--- src/rtl/pa_decode.sv ---
// Decode / operand-read stage of the pipelined adder: R-type ADD decode, 32x32 register
// file with same-cycle writeback bypass, and a pending-bit scoreboard for RAW hazards.
module pa_decode #(
   parameter int NREG = 32,
   parameter int DW   = 32
) (
   input  logic          clk,
   input  logic          rst_n,
   input  logic          in_valid,
   output logic          in_ready,
   input  logic [31:0]   instr,
   input  logic [31:0]   in_counter,
   input  logic          wb_en,
   input  logic [4:0]    wb_addr,
   input  logic [DW-1:0] wb_data,
   output logic          out_valid,
   input  logic          out_ready,
   output logic [DW-1:0] rs_val,
   output logic [DW-1:0] rt_val,
   output logic [4:0]    rd_addr,
   output logic [31:0]   out_counter,
   output logic          illegal
);

   logic [DW-1:0]   rf_q [NREG];
   logic [NREG-1:0] pend_q;

   logic          out_valid_q, illegal_q;
   logic [DW-1:0] rs_val_q, rt_val_q;
   logic [4:0]    rd_addr_q;
   logic [31:0]   out_counter_q;

   logic [5:0] op, funct;
   logic [4:0] rs, rt, rd, shamt;
   logic       legal, wb_live, byp_rs, byp_rt, hazard, accept;
   logic [DW-1:0] rs_rd, rt_rd;
   logic [DW-1:0] rs_val_d, rt_val_d;
   logic [4:0]    rd_addr_d;

   assign op    = instr[31:26];
   assign rs    = instr[25:21];
   assign rt    = instr[20:16];
   assign rd    = instr[15:11];
   assign shamt = instr[10:6];
   assign funct = instr[5:0];

   assign legal   = (op == 6'd0) && (funct == 6'b100000) && (shamt == 5'd0);
   assign wb_live = wb_en && (wb_addr != 5'd0);
   assign byp_rs  = wb_live && (wb_addr == rs);
   assign byp_rt  = wb_live && (wb_addr == rt);

   // r0 reads as zero regardless of what the array holds; a live writeback wins over the array.
   always_comb begin
      rs_rd = rf_q[rs];
      rt_rd = rf_q[rt];
      if (byp_rs)          rs_rd = wb_data;
      if (byp_rt)          rt_rd = wb_data;
      if (rs == 5'd0)      rs_rd = '0;
      if (rt == 5'd0)      rt_rd = '0;
   end

   assign hazard   = legal && ((pend_q[rs] && !byp_rs) || (pend_q[rt] && !byp_rt));
   assign in_ready = !hazard && (!out_valid_q || out_ready);
   assign accept   = in_valid && in_ready;

   assign rs_val_d  = rs_rd;
   assign rt_val_d  = rt_rd;
   assign rd_addr_d = legal ? rd : 5'd0;

   always_ff @(posedge clk or negedge rst_n) begin
      if (!rst_n) begin
         for (int i = 0; i < NREG; i++) rf_q[i] <= DW'(i);
      end else if (wb_live) begin
         rf_q[wb_addr] <= wb_data;
      end
   end

   // Writeback clears first, so a same-edge accept targeting the same rd keeps the bit set.
   always_ff @(posedge clk or negedge rst_n) begin
      if (!rst_n) begin
         pend_q <= '0;
      end else begin
         logic [NREG-1:0] pend_d;
         pend_d = pend_q;
         if (wb_live) pend_d[wb_addr] = 1'b0;
         if (accept && legal && (rd != 5'd0)) pend_d[rd] = 1'b1;
         pend_q <= pend_d;
      end
   end

   always_ff @(posedge clk or negedge rst_n) begin
      if (!rst_n) begin
         out_valid_q   <= 1'b0;
         rs_val_q      <= '0;
         rt_val_q      <= '0;
         rd_addr_q     <= '0;
         out_counter_q <= '0;
         illegal_q     <= 1'b0;
      end else if (accept) begin
         out_valid_q   <= 1'b1;
         rs_val_q      <= rs_val_d;
         rt_val_q      <= rt_val_d;
         rd_addr_q     <= rd_addr_d;
         out_counter_q <= in_counter;
         illegal_q     <= !legal;
      end else if (out_ready) begin
         out_valid_q   <= 1'b0;
      end
   end

   assign out_valid   = out_valid_q;
   assign rs_val      = rs_val_q;
   assign rt_val      = rt_val_q;
   assign rd_addr     = rd_addr_q;
   assign out_counter = out_counter_q;
   assign illegal     = illegal_q;

endmodule
--- config.mk ---
export PLATFORM = ihp-sg13g2
export DESIGN_NAME = pa_decode
export DESIGN_NICKNAME = d
export VERILOG_FILES = /design/src/rtl/pa_decode.sv
export SDC_FILE = /design/constraint.sdc
export NUM_CORES = 2
export LEC_CHECK = 0
export BUFFER_PORTS_ARGS = -buffer_cell sg13g2_buf_2
export CORE_ASPECT_RATIO = 0.8
export CORE_MARGIN = 30
export CORE_UTILIZATION = 66
export DETAILED_ROUTE_END_ITERATION = 8
export GPL_TIMING_DRIVEN = 0
export PLACE_DENSITY = 0.91
export SETUP_SLACK_MARGIN = 0.2
export SYNTH_ARGS = -nofsm -noshare
export SYNTH_HDL_FRONTEND = slang
export SYNTH_SLANG_ARGS = --single-unit
export TNS_END_PERCENT = 5
--- constraint.sdc ---
create_clock -name clk -period 3.41 [get_ports clk]
set_input_delay 0 -clock clk [delete_from_list [all_inputs] [get_ports clk]]
set_output_delay 0 -clock clk [all_outputs]
set_load 0.01 [all_outputs]
# [After elaboration in Yosys (flattened, before gate mapping)]
# Index checks and enable logic that the tools add are counted.
[totals] ff_bits=1159 inputBits=106 word_cells=113 output_inout_bits=104
[op_classes] n_eq_ne=3 bitwise=6 n_mux=26 n_lt_le_gt_ge=10 n_reduce_logical=29
[ops] cell="$bwmux 1024" count=1
[ops] cell="$mux 32" count=11
[ops] cell="$bmux 32 s5" count=2
[ops] cell="$demux 32 s5" count=1
[ops] cell="$and 32x32->32" count=1
[ops] cell="$not 32->32" count=1
[ops] cell="$or 32x32->32" count=1
[ops] cell="$lt 5x6->1 const B" count=4
[ops] cell="$ge 6x6->1 const B" count=3
[ops] cell="$not 5->6" count=3
[ops] cell="$logic_and 1x1->1" count=15
[ops] cell="$logic_not 5->1" count=3
[ops] cell="$bmux 1 s5" count=2
[ops] cell="$demux 1 s5" count=2
[ops] cell="$eq 5x5->1" count=2
[ops] cell="$ge 5x1->1 const B" count=2
[ops] cell="$reduce_bool 5->1" count=2
[ops] cell="$eq 6x6->1 const B" count=1
[ops] cell="$logic_not 6->1" count=1
[ops] cell="$lt 6x1->1 const B" count=1
[ops] cell="$mux 1" count=6
[ops] cell="$logic_not 1->1" count=5
[ops] cell="$mux 5" count=1
[ops] cell="$logic_or 1x1->1" count=2
[ops] cell="$reduce_bool 2->1" count=1

# [Logic depth before layout (Yosys ltp)]
[depth] depth_word=13 mapped_depth=13 depth_no_buf=7

# [Worst setup path after synthesis]
# No wires, ideal clock.
[synth_timing] path_type="input to register" from="input instr[16]" to="register out_counter_q[0], in the netlist out_counter[0]" arrival_ns=1.230 required_ns=3.288 path_buffers=5 setup_slack_ns=2.058 stages=11 setup_ns=0.122 cell_sequence="buf_8 inv_1 buf_4 mux4_1 nor2_1 nor3_1 a221oi_1 buf_4 buf_16 buf_16 mux2_1"
[synth_between] elab_chain_len=9 elab_cells_between_ends=11 classes_between="eq/ne (1); mux (2); reduce/logical (8)"
[synth_lines] element="start: declaration" line_no="11" text="input logic [31:0] instr,"
[synth_lines] element="branches (longest 3 deep; another with $bmux 1 s5)"
[synth_lines] element="$logic_and 1x1->1 (*)" line_no="62" text="assign hazard = legal && ((pend_q[rs] && !byp_rs) || (pend_q[rt] && !byp_rt));"
[synth_lines] element="$logic_or 1x1->1 (*)" line_no="62"
[synth_lines] element="$logic_and 1x1->1 (*)" line_no="62"
[synth_lines] element="$logic_not 1->1 (*)" line_no="63" text="assign in_ready = !hazard && (!out_valid_q || out_ready);"
[synth_lines] element="$logic_and 1x1->1 (*)" line_no="63"
[synth_lines] element="$logic_and 1x1->1 (*)" line_no="64" text="assign accept = in_valid && in_ready;"
[synth_lines] element="end signal: assignment" line_no="104" text="out_counter_q <= in_counter;"
[synth_lines] element="end: declaration" line_no="31" text="logic [31:0] out_counter_q;"
# Every way passes the cells marked *. The select of a mux whose other input is x is not followed.
# A chain may end at the register's enable or synchronous reset.

# [Worst setup path after layout]
[layout_timing] from="input instr[16]" to="register rt_val_q[4], in the netlist rt_val[4]"
[layout_between] elab_chain_len=9 elab_cells_between_ends=18 classes_between="eq/ne (1); mux (7); bitwise (1); reduce/logical (9)"
[layout_lines] element="branches (longest 9 deep; another with $bmux 32 s5)"
[layout_lines] element="end signal: assignment" line_no="102" text="rt_val_q <= rt_val_d;"
[layout_lines] element="end: declaration" line_no="29" text="logic [DW-1:0] rs_val_q, rt_val_q;"
# Parallel ways; which one is timed is not known. The select of a mux whose other input is x is not followed.

==> impl_metrics.tcl <==
set metrics [dict create \
    grt_pass1_vias 53107 \
    fin_ws_ns -0.270 \
    die_y_um 426 \
    synth_top_area_share 0.500 \
    p_leak_nw 3720 \
    antenna_found_initial 1 \
    period_needed_ns 3.68 \
    cts_num_sinks 1126 \
    final.setup.tns_ns -1.13 \
    ys_seq_elements 1126 \
    grt_max_degree 17 \
    layout-drive-gt1-share 0.121 \
    syn_nets 4707 \
    rows 96 \
    synth-seq-area-share 0.500 \
    drcViolationCount 24 \
    clock_skew_ns 0.0269 \
    postCtsSetupRepairBufs 0 \
    synth_cells 4601 \
    ant_nets 0 \
    vdd_ir_drop_max_v 0.00672 \
    required_ns 3.70 \
    synth_area_leaders "dfrbpq_1 (50%), mux2_1 (18%), mux4_1 (15%), o21ai_1 (2.1%), buf_1 (1.6%)" \
    rsz0062_at_grt "true" \
    final_cells 5684 \
    drt_pre_antenna_iters 9 \
    dp_cells 5401 \
    hp-class "primary input to flip-flop" \
    regArea_um2 55200 \
    timing.hold.ws_ns 0.0512 \
    dp_hpwl_um 311000 \
    crit_arrival_ns 3.97 \
    grt_pass1_wl_um 585000 \
    crit_path_max_fanout 8 \
    wire_per_inst_um 79.0 \
    startpoint_type "primary input" \
    yosys.area.top_type "dfrbpq_1" \
    taps 0 \
    drv_slew 0 \
    worst_slew_pin_slew_ns 0.955 \
    die_x_um 517 \
    syn-cell-area_um2 110000 \
    path_class "primary input to flip-flop" \
    synth_cell_types 38 \
    worstSkewPairLatency_ns 0.47 \
    core_area_um2 166000 \
    vias 58710 \
    drv_fanout 1 \
    tritoncts "built" \
    cp-end-kind "flip-flop" \
    cap_violations 0 \
    viasPerCell 10.3 \
    numPortBuffers 158 \
    dr.first_iter.drc_count 10933 \
    antenna_cells 0 \
    max_freq_mhz 272 \
    period_share 1.08 \
    cts.root.buffer_cell "buf_16" \
    status "finished with violations" \
    metal2_length_um 144000 \
    htree_levels 5 \
    setup_viol 14 \
    area_growth_pct 15.1 \
    dr_wl_metal4_um 96400 \
    power_density_nw_per_um2 332 \
    place_congestion 0.655 \
    dr_wl_metal3_um 172000 \
    overflow 0 \
    dieArea_um2 220000 \
    violations "DRC, fanout limit, setup timing" \
    relSlewSlack 0.619 \
    yosys_warnings 2 \
    grt.total_usage 0.252 \
    hold_violations 0 \
    drt_wl_total_um 449000 \
    fin_nets 5778 \
    multi_input_area_um2 48800 \
    cts.clk_slew.worst_paths_ns 0.03 \
    numCtsBuffers 190 \
    cts_buffer_depth 4 \
    ios 210 \
    avgSynthCellArea_um2 24.0 \
    start_util 0.665 \
    fill_cells 5057 \
]
[registers in the layout, indices dropped and copies added, names as in the netlist]
| signal | count |
|---|---|
| rf_q | 992 |
| out_counter | 32 |
| rs_val | 32 |
| illegal | 1 |
| out_valid | 1 |
| pend_q | 31 |
| rt_val | 32 |
| rd_addr | 5 |
[worst paths after layout]
path	from	to	slack [ns]	depth (start not counted)
worst min-delay path	wb_addr[4]	rf_q[767]	0.05	5
worst max-delay path	instr[16]	rt_val[4]	-0.27	15
worst min register to register	pend_q[20]	pend_q[20]	0.30	2
max in group asynchronous	rst_n	rf_q[801]	1.53	8
worst max register to register	pend_q[11]	rt_val[4]	0.73	12
min in group asynchronous	rst_n	rs_val[4]	0.48	4
[power breakdown]
group / internal (W) / switching, W
Clock: 0.00867 / 0.00467
Combinational: 0.00303 / 0.00313
Sequential: 0.0210 / 0.00166
[routing by layer]
layer | vias to the layer above | global-route usage | share of wire
Metal2 | 26959 | 0.470 | 0.32
Metal4 | 2597 | 0.132 | 0.21
Metal1 | 20656 | - | -
Metal3 | 8498 | 0.371 | 0.38
Metal5 | - | 0.0505 | 0.080
[critical path, cell delays in order]
cell      delay (ns)
buf_8           0.06
buf_4           0.11
buf_1           0.35
buf_4           0.25
buf_1           0.43
buf_8           0.21
buf_1           0.59
buf_4           0.32
buf_1           0.40
nand3_1         0.33
nand3_1         0.18
nand3_1         0.11
a221oi_1        0.14
a22oi_1         0.19
a21oi_1         0.17
[cells in the final DEF, fill, tap and decap left out, drive strengths merged, types with 5 or more instances in the layout]
master,instances
o21ai,257
a22oi,100
inv,60
xor2,8
buf,1555
nor3,27
nor2b,19
a221oi,95
and3,5
nand4,20
dfrbpq,1126
mux4,441
and2,21
nand2,230
a21oi,132
nand3,76
nand2b,125
nor2,165
nor4,33
mux2,1079
dlygate4sd3,79
or2,18
[cells in the mapped netlist (all sizes together)]
cell	instances
or2	18
nor2	165
buf	552
or4	2
and3	5
nand4	20
dfrbpq	1126
nand2	230
nor3	27
nor2b	19
a221oi	95
nand3b	3
a21o	3
nand2b	125
nand3	76
inv	59
and4	2
o21ai	257
a21oi	132
a22oi	100
and2	21
mux2	1079
mux4	441
xor2	8
xnor2	2
or3	1
nor4	33
[stage by stage]
step / power, W / worst slack (ns) / instance area, um2 / utilization
global route: 0.0423 / 0.0554 / 127000 / 0.766
detailed placement: 0.0278 / -0.584 / 116000 / 0.702
floorplan: 0.0255 / 2.06 / 110000 / -
finish: 0.0422 / -0.270 / 127000 / 0.766
CTS: 0.0410 / 0.201 / 127000 / 0.766
global placement: 0.0281 / -10.39 / 112000 / 0.674
[layout make-up]
| type | count | share of cell area |
|---|---|---|
| timing repair buffer | 879 | 0.0583 |
| sequential | 1126 | 0.435 |
| buffer | 552 | 0.0466 |
| inverter | 59 | 0.00259 |
| clock buffer | 203 | 0.0726 |
| multi-input combinational | 2864 | 0.385 |
| clock inverter | 1 | 0.0000572 |
[cell families (layout without fill, tap and decap cells)]
| kind of cell | count (synthesis) | count (layout) | synth area share |
|---|---|---|---|
| simple gates | 747 | 747 | 0.0567 |
| mux | 1520 | 1520 | 0.330 |
| flops | 1126 | 1126 | 0.500 |
| xor+xnor | 10 | 10 | 0.00132 |
| buf+inv | 611 | 1694 | 0.0566 |
| compound gates | 587 | 587 | 0.0548 |
[timing repair]
action,in CTS,in global routing
hold buffers,78,1
cloned,0,0
setup endpoints to repair,10,12
gates resized for setup,3,2
hold endpoints to repair,191,1
No activity file was read; power rests on OpenSTA's default activity.
